==> src/rtl/jesd204_tx_link_ctrl.sv <==
`default_nettype none
// ============================================================================
// Module   : jesd204_tx_link_ctrl
// Brief    : JESD204B TX link bring-up sequencer. It drives the PHY reset,
//            aligns the local multiframe counter to SYSREF and steps the
//            datapath through CGS -> ILAS -> DATA under SYNC_n control.
// Options  : define SYSREF_ONESHOT_EN to make the LMFC counter ignore SYSREF
//            edges after the first one has moved the FSM out of SYSREF_WAIT.
// Revision : 1.0 - initial release
// ============================================================================
module jesd204_tx_link_ctrl #(
  parameter int LMFC_PERIOD   = 8,
  parameter int RST_CYCLES    = 16,
  parameter int TIMEOUT       = 65535,
  parameter int ILAS_MF       = 4,
  parameter int RESYNC_CYCLES = 4
) (
  input  logic                                           clk,
  input  logic                                           rst_n,
  input  logic                                           enable,
  input  logic                                           sync_n,
  input  logic                                           sysref,
  input  logic                                           phy_rst_done,
  output logic                                           phy_rst,
  output logic                                           lmfc_start,
  output logic                                           cgs,
  output logic                                           ilas,
  output logic [(ILAS_MF > 1 ? $clog2(ILAS_MF) : 1)-1:0] ilas_mf_idx,
  output logic                                           data_en,
  output logic                                           rdy,
  output logic                                           timeout_err,
  output logic [7:0]                                     sync_err_cnt,
  output logic [2:0]                                     state
);

  localparam int LMFC_W  = $clog2(LMFC_PERIOD);
  localparam int IDX_W   = (ILAS_MF > 1) ? $clog2(ILAS_MF) : 1;
  localparam int CNT_MAX = (TIMEOUT > RST_CYCLES) ? TIMEOUT : RST_CYCLES;
  localparam int CNT_W   = $clog2(CNT_MAX + 1);
  localparam int SL_W    = $clog2(RESYNC_CYCLES + 1);

  localparam logic [2:0] ST_IDLE        = 3'd0;
  localparam logic [2:0] ST_PHY_RST     = 3'd1;
  localparam logic [2:0] ST_PHY_WAIT    = 3'd2;
  localparam logic [2:0] ST_SYSREF_WAIT = 3'd3;
  localparam logic [2:0] ST_CGS         = 3'd4;
  localparam logic [2:0] ST_ILAS        = 3'd5;
  localparam logic [2:0] ST_DATA        = 3'd6;
  localparam logic [2:0] ST_FAULT       = 3'd7;

  logic [2:0]        state_q, state_d;
  logic [LMFC_W-1:0] lmfc_cnt_q, lmfc_cnt_d;
  logic              sysref_prev_q;
  logic [CNT_W-1:0]  cnt_q, cnt_d;
  logic [IDX_W-1:0]  mf_idx_q, mf_idx_d;
  logic [SL_W-1:0]   sync_low_q, sync_low_d;
  logic [7:0]        err_cnt_q, err_cnt_d;
  logic              timeout_err_q, timeout_err_d;
  logic              rdy_q;

  logic sysref_edge, realign_en, lmfc_last, in_mon, resync, err_pulse;

  assign sysref_edge = sysref & ~sysref_prev_q;
  assign lmfc_last   = (lmfc_cnt_q == LMFC_W'(LMFC_PERIOD - 1));
  assign in_mon      = (state_q == ST_ILAS) || (state_q == ST_DATA);
  assign resync      = in_mon && !sync_n && (sync_low_q == SL_W'(RESYNC_CYCLES - 1));
  assign err_pulse   = in_mon && sync_n && (sync_low_q != '0);

`ifdef SYSREF_ONESHOT_EN
  logic sysref_lock_q, sysref_lock_d;

  // Lock out realignment once SYSREF_WAIT is left for CGS; unlock on re-entry.
  always_comb begin
    sysref_lock_d = sysref_lock_q;
    if (state_q == ST_SYSREF_WAIT) sysref_lock_d = (state_d == ST_CGS);
  end

  // Oneshot lock register.
  always_ff @(posedge clk or negedge rst_n) begin
    if (!rst_n) sysref_lock_q <= 1'b0;
    else        sysref_lock_q <= sysref_lock_d;
  end

  assign realign_en = ~sysref_lock_q;
`else
  assign realign_en = 1'b1;
`endif

  // LMFC counter: free-running modulo LMFC_PERIOD, zeroed by a SYSREF edge.
  always_comb begin
    lmfc_cnt_d = lmfc_cnt_q + 1'b1;
    if ((sysref_edge && realign_en) || lmfc_last) lmfc_cnt_d = '0;
  end

  // Next-state logic; ENABLE low wins, then PHY loss, then SYNC/LMFC events.
  always_comb begin
    state_d = state_q;
    if (!enable) begin
      state_d = ST_IDLE;
    end else begin
      case (state_q)
        ST_IDLE:        state_d = ST_PHY_RST;
        ST_PHY_RST:     if (cnt_q == CNT_W'(RST_CYCLES - 1)) state_d = ST_PHY_WAIT;
        ST_PHY_WAIT: begin
          if (phy_rst_done)                        state_d = ST_SYSREF_WAIT;
          else if (cnt_q == CNT_W'(TIMEOUT - 1))   state_d = ST_FAULT;
        end
        ST_SYSREF_WAIT: begin
          if (!phy_rst_done)    state_d = ST_PHY_RST;
          else if (sysref_edge) state_d = ST_CGS;
        end
        ST_CGS: begin
          if (!phy_rst_done)            state_d = ST_PHY_RST;
          else if (lmfc_last && sync_n) state_d = ST_ILAS;
        end
        ST_ILAS: begin
          if (!phy_rst_done) state_d = ST_PHY_RST;
          else if (resync)   state_d = ST_CGS;
          else if (lmfc_last && (mf_idx_q == IDX_W'(ILAS_MF - 1))) state_d = ST_DATA;
        end
        ST_DATA: begin
          if (!phy_rst_done) state_d = ST_PHY_RST;
          else if (resync)   state_d = ST_CGS;
        end
        default:            state_d = state_q;
      endcase
    end
  end

  // Reset-hold / PHY-wait cycle counter, restarted on every state change.
  always_comb begin
    cnt_d = '0;
    if ((state_d == state_q) && ((state_q == ST_PHY_RST) || (state_q == ST_PHY_WAIT)))
      cnt_d = cnt_q + 1'b1;
  end

  // ILAS multiframe index advances at each multiframe end while in ILAS.
  always_comb begin
    mf_idx_d = '0;
    if ((state_q == ST_ILAS) && (state_d == ST_ILAS))
      mf_idx_d = lmfc_last ? mf_idx_q + 1'b1 : mf_idx_q;
  end

  // SYNC_n low-run length and sticky error/timeout flags.
  always_comb begin
    sync_low_d    = '0;
    err_cnt_d     = err_cnt_q;
    timeout_err_d = timeout_err_q;
    if (in_mon && !sync_n) sync_low_d = sync_low_q + 1'b1;
    if (state_d == ST_IDLE) begin
      err_cnt_d     = '0;
      timeout_err_d = 1'b0;
    end else begin
      if (err_pulse && (err_cnt_q != 8'd255))            err_cnt_d     = err_cnt_q + 8'd1;
      if ((state_q == ST_PHY_WAIT) && (state_d == ST_FAULT)) timeout_err_d = 1'b1;
    end
  end

  // State registers.
  always_ff @(posedge clk or negedge rst_n) begin
    if (!rst_n) begin
      state_q       <= ST_IDLE;
      lmfc_cnt_q    <= '0;
      sysref_prev_q <= 1'b0;
      cnt_q         <= '0;
      mf_idx_q      <= '0;
      sync_low_q    <= '0;
      err_cnt_q     <= '0;
      timeout_err_q <= 1'b0;
      rdy_q         <= 1'b0;
    end else begin
      state_q       <= state_d;
      lmfc_cnt_q    <= lmfc_cnt_d;
      sysref_prev_q <= sysref;
      cnt_q         <= cnt_d;
      mf_idx_q      <= mf_idx_d;
      sync_low_q    <= sync_low_d;
      err_cnt_q     <= err_cnt_d;
      timeout_err_q <= timeout_err_d;
      rdy_q         <= data_en;
    end
  end

  assign phy_rst      = (state_q == ST_IDLE) || (state_q == ST_PHY_RST) || (state_q == ST_FAULT);
  assign lmfc_start   = (lmfc_cnt_q == '0);
  assign cgs          = (state_q == ST_CGS);
  assign ilas         = (state_q == ST_ILAS);
  assign data_en      = (state_q == ST_DATA);
  assign rdy          = rdy_q;
  assign ilas_mf_idx  = mf_idx_q;
  assign timeout_err  = timeout_err_q;
  assign sync_err_cnt = err_cnt_q;
  assign state        = state_q;

endmodule
`default_nettype wire

==> config.mk <==
export PLATFORM = ihp-sg13g2
export DESIGN_NAME = jesd204_tx_link_ctrl
export DESIGN_NICKNAME = d
export VERILOG_FILES = /design/src/rtl/jesd204_tx_link_ctrl.sv
export SDC_FILE = /design/constraint.sdc
export NUM_CORES = 1
export LEC_CHECK = 0
export BUFFER_PORTS_ARGS = -buffer_cell sg13g2_buf_2
export CAP_MARGIN = 5
export CORE_MARGIN = 17
export CORE_UTILIZATION = 50
export CTS_CLUSTER_DIAMETER = 100
export DETAILED_ROUTE_END_ITERATION = 10
export PLACE_DENSITY_LB_ADDON = 0.2
export SLEW_MARGIN = 40
export SYNTH_ARGS = -nofsm -noshare
export SYNTH_HDL_FRONTEND = slang
export SYNTH_SLANG_ARGS = --single-unit
==> constraint.sdc <==
create_clock -name clk -period 2.3 [get_ports clk]
set_clock_uncertainty 0.05 [all_clocks]
set_input_delay 0.345 -clock clk [delete_from_list [all_inputs] [get_ports clk]]
set_output_delay 0.345 -clock clk [all_outputs]
set_load 0.005 [all_outputs]
==> ihp-sg13g2_excerpts/config.mk <==
# Excerpt of ihp-sg13g2/config.mk
# The design's config.mk overrides what is set with ?=.
export DONT_USE_CELLS += \
sg13g2_lgcp_1 \
sg13g2_sighold \
sg13g2_slgcp_1 \
sg13g2_dfrbp_2
export MIN_ROUTING_LAYER    ?= Metal2
export MAX_ROUTING_LAYER    ?= Metal5
==> ihp-sg13g2_excerpts/tech.lef <==
# Excerpt of ihp-sg13g2/lef/sg13g2_tech.lef
LAYER Metal2
  TYPE ROUTING ;
  DIRECTION VERTICAL ;
  PITCH 0.48 ;
  WIDTH 0.20 ;
END Metal2
LAYER Metal3
  TYPE ROUTING ;
  DIRECTION HORIZONTAL ;
  PITCH 0.42 ;
  WIDTH 0.20 ;
END Metal3
LAYER Metal4
  TYPE ROUTING ;
  DIRECTION VERTICAL ;
  PITCH 0.48 ;
  WIDTH 0.20 ;
END Metal4
LAYER Metal5
  TYPE ROUTING ;
  DIRECTION HORIZONTAL ;
  PITCH 0.42 ;
  WIDTH 0.20 ;
END Metal5
# Excerpt of ihp-sg13g2/lef/sg13g2_stdcell.lef
SITE CoreSite
  CLASS CORE ;
  SIZE 0.48 BY 3.78 ;
END CoreSite
==> ihp-sg13g2_excerpts/setRC.tcl <==
# Excerpt of ihp-sg13g2/setRC.tcl
# Resistance in kohm and capacitance in pF, per um of wire. Final timing uses extracted values instead.
set_layer_rc -layer Metal2 -resistance 2.53519E-03 -capacitance 1.69121E-04
set_layer_rc -layer Metal3 -resistance 1.54329E-03 -capacitance 1.82832E-04
set_layer_rc -layer Metal4 -resistance 6.31424E-04 -capacitance 1.66454E-04
set_layer_rc -layer Metal5 -resistance 6.84051E-04 -capacitance 8.57431E-05
set_wire_rc -signal -resistance 2.07259E-03 -capacitance 1.73072E-04
set_wire_rc -clock -resistance 2.48603E-03 -capacitance 1.44812E-04
==> ihp-sg13g2_excerpts/cells.lib <==
/* An excerpt, not the whole library; the values are those that the flow read. Cells: for some kinds
   of gate, the type with the most total area after synthesis of the first run. It also covers part
   of the worst setup path after synthesis of the first run. Some of that path's arcs have their
   delay table, in full. Other cells, attributes and tables are omitted. */
/* ihp-sg13g2/lib/sg13g2_stdcell_typ_1p20V_25C.lib */
library (sg13g2_stdcell_typ_1p20V_25C) {
  delay_model : table_lookup;
  capacitive_load_unit (1,pf);
  leakage_power_unit : "1pW";
  time_unit : "1ns";
  voltage_unit : "1V";
  nom_temperature : 25;
  nom_voltage : 1.2;
  operating_conditions (sg13g2_stdcell_typ_1p20V_25C) {
    process : 1;
    temperature : 25;
    voltage : 1.2;
  }
  lu_table_template (TIMING_DELAY_7x7ds1) {
    variable_1 : input_net_transition;
    variable_2 : total_output_net_capacitance;
  }
  cell (sg13g2_a21oi_1) {
    area : 9.072;
    cell_leakage_power : 114.477;
    pin (Y) {
      direction : "output";
      function : "!((A1*A2)+B1)";
    }
    pin (A1) {
      direction : "input";
      capacitance : 0.00301392;
    }
    pin (A2) {
      direction : "input";
      capacitance : 0.00304949;
    }
    pin (B1) {
      direction : "input";
      capacitance : 0.00287829;
    }
  }
  cell (sg13g2_buf_16) {
    area : 45.36;
    pin (X) {
      direction : "output";
      function : "A";
      timing () {
        related_pin : "A";
        timing_sense : positive_unate;
        timing_type : combinational;
        cell_fall (TIMING_DELAY_7x7ds1) {
          index_1 ("0.0186, 0.0966, 0.174, 0.3294, 0.6408, 1.263, 2.5074");
          index_2 ("0.001, 0.3744, 0.624, 1.0368, 1.728, 2.88, 4.8");
          values ( \
            "0.0631229, 0.12956, 0.165312, 0.223308, 0.320019, 0.480939, 0.749005", \
            "0.100157, 0.167888, 0.203552, 0.261638, 0.358405, 0.519348, 0.78702", \
            "0.124746, 0.194519, 0.230303, 0.288416, 0.385101, 0.546034, 0.813954", \
            "0.160312, 0.234926, 0.270804, 0.328902, 0.425571, 0.586231, 0.854067", \
            "0.208986, 0.292811, 0.329244, 0.386726, 0.482565, 0.643289, 0.910704", \
            "0.26891, 0.367907, 0.406347, 0.464199, 0.560185, 0.719694, 0.985989", \
            "0.346639, 0.465055, 0.50836, 0.569306, 0.66554, 0.826143, 1.0922" \
          );
        }
      }
    }
    pin (A) {
      direction : "input";
      capacitance : 0.0170499;
    }
  }
  cell (sg13g2_dfrbpq_1) {
    area : 48.9888;
    cell_leakage_power : 510.516;
    pin (Q) {
      direction : "output";
      function : "IQ";
    }
    pin (CLK) {
      direction : "input";
      capacitance : 0.00276968;
    }
    pin (D) {
      direction : "input";
      capacitance : 0.00141962;
    }
    pin (RESET_B) {
      direction : "input";
      capacitance : 0.00508666;
    }
    ff (IQ,IQN) {
      clear : "RESET_B'";
      clocked_on : "CLK";
      next_state : "D";
    }
  }
  cell (sg13g2_nand2_1) {
    area : 7.2576;
    cell_leakage_power : 81.2456;
    pin (Y) {
      direction : "output";
      function : "!(A*B)";
    }
    pin (A) {
      direction : "input";
      capacitance : 0.00288593;
    }
    pin (B) {
      direction : "input";
      capacitance : 0.00297812;
    }
  }
  cell (sg13g2_nand4_1) {
    area : 10.8864;
    pin (Y) {
      direction : "output";
      function : "!(A*B*C*D)";
      timing () {
        related_pin : "B";
        timing_sense : negative_unate;
        timing_type : combinational;
        cell_fall (TIMING_DELAY_7x7ds1) {
          index_1 ("0.0186, 0.0966, 0.174, 0.3294, 0.6408, 1.263, 2.5074");
          index_2 ("0.001, 0.0234, 0.039, 0.0648, 0.108, 0.18, 0.3");
          values ( \
            "0.0712232, 0.249198, 0.371532, 0.573904, 0.912287, 1.4768, 2.41725", \
            "0.0971045, 0.281225, 0.404159, 0.607289, 0.945852, 1.51009, 2.45048", \
            "0.115536, 0.311595, 0.435433, 0.638403, 0.97753, 1.54208, 2.48256", \
            "0.142168, 0.366828, 0.495835, 0.701153, 1.0408, 1.60588, 2.54714", \
            "0.179651, 0.458491, 0.602686, 0.821321, 1.16821, 1.73442, 2.67545", \
            "0.235331, 0.597597, 0.774187, 1.02576, 1.4034, 1.98936, 2.93715", \
            "0.322433, 0.80121, 1.02814, 1.34115, 1.78887, 2.44142, 3.4374" \
          );
        }
      }
    }
    pin (A) {
      direction : "input";
      capacitance : 0.00287103;
    }
    pin (B) {
      direction : "input";
      capacitance : 0.00301034;
    }
    pin (C) {
      direction : "input";
      capacitance : 0.00302907;
    }
    pin (D) {
      direction : "input";
      capacitance : 0.00299934;
    }
  }
  cell (sg13g2_nor3_2) {
    area : 16.3296;
    cell_leakage_power : 185.71;
    pin (Y) {
      direction : "output";
      function : "!(A+B+C)";
    }
    pin (A) {
      direction : "input";
      capacitance : 0.00575969;
    }
    pin (B) {
      direction : "input";
      capacitance : 0.0057518;
    }
    pin (C) {
      direction : "input";
      capacitance : 0.00557185;
    }
  }
  cell (sg13g2_xnor2_1) {
    area : 14.5152;
    cell_leakage_power : 194.767;
    pin (Y) {
      direction : "output";
      function : "!(A^B)";
    }
    pin (A) {
      direction : "input";
      capacitance : 0.00562179;
    }
    pin (B) {
      direction : "input";
      capacitance : 0.00508831;
    }
  }
}
The excerpt's cells in the synthesized netlist of the first run --
Cells by type:
- dfrbpq_1 | count 38, total area 1861.6 µm²
- xnor2_1 | count 14, total area 203.2 µm²
- nor3_2 | count 10, total area 163.3 µm²
- nand2_1 | count 16, total area 116.1 µm²
- nand4_1 | count 10, total area 108.9 µm²
- a21oi_1 | count 8, total area 72.6 µm²
- buf_16 | count 1, total area 45.4 µm²
- other types (22) | count 121, total area 1202.9 µm²
- all cells | count 218, total area 3774.0 µm²

Worst setup path after synthesis of the first run, arc by arc --
Ideal clock, no wire load.
Start of the path: path type register to register, launch clock arrival 0.0000 ns
Arcs:
- dfrbpq_1 | arc CLK->Q, edges rise->rise, slew at the input 0.0000 ns, output load 0.0225 pF, cell delay 0.2098 ns
- and4_2 | arc B->X, edges rise->rise, slew at the input 0.0997 ns, output load 0.0170 pF, cell delay 0.2225 ns
- and4_1 | arc C->X, edges rise->rise, slew at the input 0.0695 ns, output load 0.0053 pF, cell delay 0.1702 ns
- nand2b_1 | arc A_N->Y, edges rise->rise, slew at the input 0.0486 ns, output load 0.0031 pF, cell delay 0.0711 ns
- nand4_1 | arc B->Y, edges rise->fall, slew at the input 0.0312 ns, output load 0.0104 pF, cell delay 0.1504 ns
- mux2_1 | arc S->X, edges fall->fall, slew at the input 0.1531 ns, output load 0.0036 pF, cell delay 0.1624 ns
- buf_4 | arc A->X, edges fall->fall, slew at the input 0.0371 ns, output load 0.0350 pF, cell delay 0.0949 ns
- buf_16 | arc A->X, edges fall->fall, slew at the input 0.0416 ns, output load 0.0568 pF, cell delay 0.0840 ns
- nor3_2 | arc B->Y, edges fall->rise, slew at the input 0.0272 ns, output load 0.0014 pF, cell delay 0.0692 ns
End of the path: arrival 1.2347 ns, required time 2.1234 ns, setup slack 0.8886 ns

==> results.md, run 1 <==
* Pins over their fanout limit at 0
* Final Hold Fails at 0
* Initial Utilization at 52.53%
* Synth Instances at 218
* Clk pin slew, worst setup/hold paths at 0.04 ns
* Worst R2R End: cnt_q[15]
* I/O pins at 26
* Area growth from synthesis to layout at 9.712%
* Crit Path Max Fanout at 8
* Post-Place Worst Slack at 0.5713 ns
* Sequential share of the synthesized area at 49.33%
* Port Buffers at 25
* Vias in the first global route at 1720
* Yosys cell types at 29
* Setup ws final at 0.5621 ns
* CTS tree: built
* Hold Buf Count CTS at 0
* Final Core Density at between 50% and 60%
* RSZ-0062 raised after global routing: false
* Final net count at 267
* Post-synth top flop: dfrbpq_1
* Post-detail-place hpwl at 4.619 mm
* Synth Warn # at 1
* Max-Slew Margin vs Limit at 88.89%
* Worst Path Required at 2.34 ns
* Run status: finished clean
* Mean area per synthesized cell at about 17 um^2
* Cts bufs inserted at 9
* Setup Fix Bufs, Post-CTS at 0
* Detailed-router iteration count before antenna repair at 4
* Diode count at 0
* Via count at around 1600
* Hold WS at 0.1683 ns
* DRT Metal2 WL at ~3.4 mm
* Syn Std Cell Area at ~3800 um^2
* H-tree levels at 3
* First-pass GRT wire length at 10.14 mm
* Leakage power at 202.0 nW
* Critical Path Source: state[2]
* Tap cells at 0
* Cell mode on critical path: buf_1
* Syn Nets at approximately 220
* Metal3 wire len at around 2.6 mm
* Critical path endpoint category: register
* Final worst path period share at 75.56%
* Worst reg2reg startpoint: state[2]
* Hold_sp: sysref
* Total Wirelength at 6.112 mm
* Worst Path Arrival at 1.78 ns
* Crit-path cells: buf_1, nand2b_1, nor4_1, or4_1, nand4_1, mux2_1, buf_1, nor3_1
* Largest net degree at the start of global routing at 9
* CTS root buffer: buf_4
* Die Ht at 120.9 um
* Crit path largest cell delay at 0.28 ns
* Core area at 7185 um^2
* R2R setup slack at 0.56 ns
* FMAX at 575.4 MHz
* CTS-repair resized insts at 0
* DR top layer: Metal4
* WS Path Type: reg -> reg
* Slew @ Worst Pin at about 0.28 ns
* Flops & latches, synth at 38
* R2R depth at 8
* Peak supply drop at 5.276 mV
* Rows at 22
* Metal4 Wirelength at approximately 100 um
* Hold depth at 1
* Global Route Usage Sum at 6.275%
* Final setup viols at 0
* Setup TNS at 0 ns
* Routed length per placed instance at between 20 and 25 um
* Overall power at 0.001298 W
* Hold Path Class: in -> reg
* Antenna Nets Post-Route at 0
* Critical Path Start Type: register
* CP max-delay cell: dfrbpq_1
* Slew Viols, Final at 0
* Minimum clock period at 1.738 ns
* Initial antenna violation count at 0
* Initial drt markers at 84
* CTS Buffer Depth at 2
* Clk Latency, worst-skew pair at 0.22 ns
* Die ar. at 14610 um^2
* Routability Congestion at 0.4474
* Remaining DRCs at 0
* Clk sinks at 38
* Layout cell share with drive strength beyond 1 at between 10% and 20%
* Pwr dens at approximately 310 nW/um^2
* Maxcap violations at 0
* Worst Hold End: sysref_prev_q
* Drt via density at ~6.2
* Remaining Overflow, GRT at 0
* Die Wd at 120.9 um
==> placed cells by master, fill, tap and decap left out, drive strengths merged <==
cell,synthesis,final
or3,3,3
xnor2,14,14
and2,5,5
nand2b,8,8
dfrbpq,38,38
nor2b,6,6
a21o,4,4
inv,9,11
a21oi,8,8
a221oi,1,1
nand3,10,10
and3,3,3
or4,1,1
o21ai,5,5
nor3,22,22
nand4,10,10
nand3b,2,2
mux2,2,2
xor2,14,14
buf,6,47
or2,1,1
and4,2,2
nor4,6,6
nor2,22,22
nand2,16,16
==> Yosys cell counts, drive strengths merged (5+ instances only) <==
cell | count | area, um^2
dfrbpq | 38 | 1862
a21oi | 8 | 72.58
nand2b | 8 | 72.58
nor3 | 22 | 272.2
nand4 | 10 | 108.9
inv | 9 | 48.99
xor2 | 14 | 203.2
o21ai | 5 | 45.36
nor4 | 6 | 65.32
nand2 | 16 | 116.1
buf | 6 | 96.16
nor2 | 22 | 159.7
nand3 | 10 | 90.72
and2 | 5 | 45.36
nor2b | 6 | 54.43
xnor2 | 14 | 203.2
==> kinds of logic (layout without fill, tap and decap cells) <==
group                     count (synthesis)  after routing  synth area share, %
buffers and inverters                    15             58                3.846
muxes                                     2              2               0.9615
DFF                                      38             38                49.33
and+or+nand+nor                         117            117                30.24
AOI/OAI and AO/OA                        18             18                4.856
xor gates and xnor gates                 28             28                10.77
==> through the flow <==
stage,instances,area [um^2]
after floorplan,218,3774
after global placement,250,3999
after detailed placement,250,3999
after CTS,261,4140
after global routing,261,4140
final,261,4140
==> final cells by class <==
class                           instances  area (um^2)
Multi-Input combinational cell        165         1767
Timing Repair Buffer                   38        321.1
Sequential cell                        38         1862
Inverter                                9        48.99
Fill cell                             409         3045
Clock buffer                            9        130.6
Clock inverter                          2        10.89
==> worst max path at each step <==
stage	slack (ns)	depth (start not counted)	to
floorplan	0.89	8	cnt_q[7]
global placement	0.63	8	cnt_q[15]
detailed placement	0.57	8	cnt_q[15]
CTS	0.57	8	cnt_q[15]
global route	0.39	8	cnt_q[15]
finish	0.56	8	cnt_q[15]
==> power by group <==
part / total (W) / switching, W / internal [W]
logic: 0.0000662 / 0.0000364 / 0.0000298
clock network: 0.000294 / 0.000148 / 0.000146
registers: 0.000938 / 0.0000196 / 0.000918
total: 0.00130 / 0.000204 / 0.00109
==> metal layers <==
metal | GRT usage [%] | up-vias
Metal4 | 0 | 0
Metal5 | 0 | -
Metal3 | 10.11 | 23
Metal1 | - | 869
Metal2 | 15.62 | 717
==> sequential cells by signal (all words and copies together) (netlist names) <==
signal	cells
rdy	1
timeout_err	1
cnt_q	16
state	3
ilas_mf_idx	2
sysref_prev_q	1
lmfc_cnt_q	3
sync_low_q	3
sync_err_cnt	8
==> critical path, delay by kind of cell, from the launching register on <==
| kind | cells | cell delay (ns) |
|---|---|---|
| buf+inv | 2 | 0.39 |
| flops | 1 | 0.28 |
| mux | 1 | 0.18 |
| simple gates | 5 | 0.71 |
No activity file was read; power rests on OpenSTA's default activity.
==> run 2, diff against run 1 <==
Clock period 2.3 ns to 1.6 ns, I/O delays scaled along.
==> run 2 against run 1 <==
Against the previous run: cell area up 3.7%; clock power up 44%; sequential power is 43% higher; clock-buffer cell count is the same; global-route usage decreased by 0.15 points; total power increased by 44%; flip-flop and latch count unchanged; hold slack worse by 0.11 ns; critical path type unchanged.
==> results.md, run 2 (same netlist as run 1, synthesis figures left out) <==
* Global Route Usage Sum at 6.126%
* WS Path Type: reg -> reg
* Leakage power at 197.5 nW
* Peak supply drop at 3.162 mV
* Cts bufs inserted at 9
* RSZ-0062 raised after global routing: false
* Hold Path Class: in -> reg
* Final Core Density at 59.77%
* Detailed-router iteration count before antenna repair at 4
* Via count at 1612
* R2R depth at 7
* Pwr dens at 436.0 nW/um^2
* Worst R2R End: sync_err_cnt[5]
* Clock power frac at 22.5%
* Comb pwr share at 5.7%
* R2R setup slack at between 0.1 and 0.15 ns
* Max reg flops at 16
* Slew @ Worst Pin at between 0.2 and 0.25 ns
* Max-Slew Margin vs Limit at 90.62%
* CTS root buffer: buf_4
* First-pass GRT wire length at 9.799 mm
* Setup TNS at 0 ns
* Rows at 22
* Switching pwr at just under 0.0003 W
* Clk sinks at 38
* Diode count at 0
* Layout cell share with drive strength beyond 1 at approximately 21%
* Final net count at ~280
* Initial drt markers at 84
* Commonest non-fill, non-tap cell in the layout: dfrbpq_1
* FMAX at 671.2 MHz
* Hold_sp: sysref
* Tap cells at 0
* Core area at roughly 7200 um^2
* CTS Buffer Depth at 2
* Post-detail-place hpwl at around 4.6 mm
* Largest Register: cnt_q
* Total Wirelength at 5.969 mm
* Pins over their fanout limit at 0
* Critical Path Start Type: register
* Worst Path Required at 1.66 ns
* Remaining Overflow, GRT at 0
* Remaining DRCs at 0
* Drt via density at a little under 6
* Worst Path Arrival at 1.55 ns
* Initial antenna violation count at 0
* Die Ht at 120.9 um
* H-tree levels at 3
* Initial Utilization at 52.53%
* Final worst path period share at 93.12%
* Sw frac at 15.66%
* Clk pin slew, worst setup/hold paths at 0.04 ns
* Worst Hold End: sysref_prev_q
* Area growth from synthesis to layout at 13.80%
* Int Pwr at 0.001579 W
* Die Wd at 120.9 um
* Final Hold Fails at 0
* I/O pins at 26
* Hold depth at 1
* Fill count at slightly below 400
* Die ar. at between 10000 and 15000 um^2
* CTS tree: built
* Antenna Nets Post-Route at 0
* Sequential power share at 71.8%
* Vias in the first global route at 1710
* Clk Latency, worst-skew pair at around 0.23 ns
* Routability Congestion at about 0.47
* Port Buffers at 25
* Crit Path Max Fanout at 8
* Maxcap violations at 0
* Minimum clock period at 1.490 ns
* Final setup viols at 0
* Slew Viols, Final at 0
* Run status: finished clean
* Worst reg2reg startpoint: state[1]
* Routed length per placed instance at 21.94 um
* Most frequent cells in the layout: 37 x dfrbpq_1, 28 x buf_2, 22 x nor2_1
* Critical path endpoint category: register
* Largest net degree at the start of global routing at 9
==> run 2: changes by cell type in the layout (fill, tap and decap cells not counted), moves of 2 or more <==
cell    before  now
buf_4        9   11
nor3_2      10   12
nor4_1       6    4
buf_1       13   18
nor4_2       0    2
buf_2       25   28
nor3_1      12   10
==> run 2: area by class of cell <==
class / count / area, um^2 / share of cell area, %
Clock buffer: 9 / 130.6 / 3.042
Clock inverter: 2 / 10.89 / 0.2535
Inverter: 9 / 48.99 / 1.141
Multi-Input combinational cell: 165 / 1804 / 41.99
Sequential cell: 38 / 1863 / 43.39
Timing Repair Buffer: 49 / 437.3 / 10.18
==> run 2: power by group through the flow <==
stage / clock network (W) / logic, W / registers (W)
after floorplan: 0 / 0.0000636 / 0.00136
after global placement: 0 / 0.000104 / 0.00136
after detailed placement: 0 / 0.000107 / 0.00136
after CTS: 0.000436 / 0.000107 / 0.00134
after global routing: 0.000474 / 0.000119 / 0.00135
final: 0.000422 / 0.000107 / 0.00134
==> run 2: per-stage QoR <==
stage	cells	worst slack (ns)	power [W]	hold slack [ns]	cell area, um^2
after floorplan	218	0.1886	0.001421	0.2222	3774
after detailed placement	259	0.07110	0.001466	0.2476	4097
after CTS	270	0.04551	0.001886	0.04743	4238
final	272	0.1100	0.001872	0.05479	4295
after global routing	272	0.006967	0.001938	0.03051	4295
after global placement	259	0.08841	0.001464	0.2432	4097
==> run 2: timing repair <==
item,4_1_cts,5_1_grt
setup endpoints to repair,0,12
setup buffers,0,2
resized for setup,0,7
hold buffers,0,0
==> run 2: metal layers <==
| metal | vias to the layer above | track usage (%) | wire length [um] |
|---|---|---|---|
| Metal3 | 26 | 9.665 | 2541 |
| Metal5 | - | 0 | 0 |
| Metal2 | 689 | 15.52 | 3322 |
| Metal1 | 897 | - | - |
| Metal4 | 0 | 0 | 105 |
==> run 2: worst max path at each step <==
| stage | slack [ns] | to | startpoint | depth (start not counted) |
|---|---|---|---|---|
| global route | 0.007 | cnt_q[2] | sync_low_q[0] | 7 |
| finish | 0.11 | sync_err_cnt[5] | state[1] | 7 |
| global placement | 0.09 | sync_err_cnt[5] | state[1] | 7 |
| floorplan | 0.19 | cnt_q[7] | cnt_q[0] | 8 |
| CTS | 0.05 | sync_err_cnt[5] | state[1] | 7 |
| detailed placement | 0.07 | sync_err_cnt[5] | state[1] | 7 |
==> run 2: critical path, stage by stage (launching register included) <==
cell      delay (ns)
dfrbpq_1        0.27
buf_1           0.16
xor2_1          0.15
nand4_1         0.25
nor3_2          0.20
and3_1          0.17
xnor2_1         0.09
nor2_1          0.04
==> run 3, diff against run 2 <==
Settings changed: CTS_CLUSTER_SIZE set to 7.
Clock period 1.6 ns to 1.54 ns, I/O delays scaled along.
==> run 3 against run 2 <==
Against the previous run: sequential share of layout area fell by 0.90 points; cell count is 2.6% higher; non-clock buffer count is 7 higher; via count increased by 4.2%; cell area increased by 2.1%; hold slack gained 0.0077 ns; wire length increased by 4.1%; first-iteration DRC count decreased by 3.6%; register-to-register slack worse by 0.03 ns; largest cell class unchanged; largest power group unchanged.
==> results.md, run 3 (same netlist as run 1, synthesis figures left out) <==
* Pwr dens at 446.2 nW/um^2
* Run status: finished clean
* Final net count at 285
* Crit path largest cell delay at 0.25 ns
* Via count at between 1500 and 2000
* Minimum clock period at 1.457 ns
* Maxcap violations at 0
* Slew Viols, Final at 0
* Clock power frac at 22.2%
* Crit-path cells: nand4_1, nor4_2, nand3_1, nand4_1, mux2_1, buf_4, nor3_1
* CTS tree: built
* Vias in the first global route at 1737
* Remaining DRCs at 0
* Worst Path Required at between 1.5 and 2 ns
* Critical Path Start Type: register
* Tap cells at 0
* Port Buffers at 25
* Sw frac at 15.73%
* Max reg flops at 16
* Worst Path Arrival at 1.49 ns
* Hold Path Class: in -> reg
* Cell mode on critical path: nand4_1
* Metal4 Wirelength at 105 um
* Remaining Overflow, GRT at 0
* Initial antenna violation count at 0
* Clk Latency, worst-skew pair at 0.22 ns
* Final worst path period share at about 95%
* Total Wirelength at approximately 6.2 mm
* Hold Buf Count CTS at 0
* WS Path Type: reg -> reg
* Largest delay contributor family on the critical path: simple AND/OR/NAND/NOR gates
* First-pass GRT wire length at about 10 mm
* Int Pwr at 0.001649 W
* Comb pwr share at 7.0%
* Final setup viols at 0
* Initial Utilization at between 50% and 60%
* Die Ht at 120.9 um
* Largest net degree at the start of global routing at 9
* CP max-delay cell: dfrbpq_1
* Metal3 wire len at about 2.6 mm
* Cts bufs inserted at 9
* CTS root buffer: buf_4
* Antenna Nets Post-Route at 0
* Sequential power share at 70.8%
* Area growth from synthesis to layout at 16.20%
* RSZ-0062 raised after global routing: false
* FMAX at roughly 690 MHz
* DR top layer: Metal4
* Layout cell share with drive strength beyond 1 at between 20% and 30%
* Clk sinks at 38
* Global Route Usage Sum at 6.303%
* Setup TNS at 0 ns
* Crit Path Max Fanout at 8
* CTS Buffer Depth at 2
* Die Wd at 120.9 um
* Slew @ Worst Pin at 0.2380 ns
* DRT Metal2 WL at 3.467 mm
* Final Hold Fails at 0
* Hold WS at around 0.062 ns
* Pins over their fanout limit at 0
* Switching pwr at 0.0003079 W
* Peak supply drop at 4.147 mV
* Most frequent cells in the layout: 37 x dfrbpq_1, 27 x buf_2, 24 x buf_1
* Drt via density at 6.018
* Routability Congestion at 0.4632
* Detailed-router iteration count before antenna repair at 4
* Largest Register: cnt_q
* Max-Slew Margin vs Limit at roughly 91%
* Core area at 7185 um^2
* Rows at 22
* Routed length per placed instance at 22.26 um
* Critical path endpoint category: register
* Commonest non-fill, non-tap cell in the layout: dfrbpq_1
* Leakage power at 195.3 nW
* I/O pins at 26
* H-tree levels at 3
* CP Buf/Inv Count at 1
* Die ar. at approximately 15000 um^2
* Post-detail-place hpwl at ~4.8 mm
* Diode count at 0
* Initial drt markers at 81
* Clk pin slew, worst setup/hold paths at 0.04 ns
## run 3: area by class of cell
class                           instances  area (um^2)
Multi-Input combinational cell        165         1813
Clock inverter                          2        10.89
Timing Repair Buffer                   56        518.9
Fill cell                             373         2800
Clock buffer                            9        130.6
Sequential cell                        38         1863
Inverter                                9        48.99
## run 3: timing repair
item	CTS	global route
hold endpoints to repair	0	0
gates resized for setup	0	8
setup buffers	0	2
endpoints found under the setup margin	0	20
## run 3: layer usage
layer | GRT usage, % | vias up
Metal1 | - | 910
Metal5 | 0 | -
Metal4 | 0 | 0
Metal2 | 16.30 | 743
Metal3 | 9.690 | 26
## run 3: path summary, 6_finish.rpt
kind / startpoint / depth (start not counted) / slack [ns] / end
min in group asynchronous: rst_n / 1 / 0.20 / cnt_q[13]
hold reg to reg: sync_err_cnt[6] / 2 / 0.26 / sync_err_cnt[6]
hold / removal: sysref / 1 / 0.06 / sysref_prev_q
setup reg to reg: cnt_q[4] / 7 / 0.08 / cnt_q[3]
max in group asynchronous: rst_n / 2 / 0.95 / ilas_mf_idx[0]
setup / recovery: cnt_q[4] / 7 / 0.08 / cnt_q[3]
## run 3: worst register-to-register path, stage by stage, from the launching register on
cell      delay, ns
dfrbpq_1       0.25
nand4_1        0.18
nor4_2         0.18
nand3_1        0.15
nand4_1        0.10
mux2_1         0.20
buf_4          0.12
nor3_1         0.11
## run 3: stage by stage
| step | total power [W] | cell area [um^2] | util, % | setup slack (ns) | std cells |
|---|---|---|---|---|---|
| 6_report | 0.001957 | 4385 | 61.04 | 0.08304 | 279 |
| 5_1_grt | 0.002025 | 4385 | 61.04 | 0.001190 | 279 |
| 4_1_cts | 0.001967 | 4316 | 60.08 | 0.0007983 | 277 |
| 3_5_place_dp | 0.001535 | 4175 | 58.11 | 0.02025 | 266 |
| 3_3_place_gp | 0.001533 | 4175 | 58.11 | 0.05790 | 266 |
| 2_1_floorplan | 0.001476 | 3774 | - | 0.1286 | 218 |
## run 3: power by group through the flow
stage                     registers [W]  clock network (W)   logic, W
after detailed placement        0.00140                  0   0.000136
after global routing            0.00139           0.000488   0.000152
after floorplan                 0.00141                  0  0.0000661
after CTS                       0.00138           0.000447   0.000136
after global placement          0.00140                  0   0.000133
final                           0.00138           0.000435   0.000138
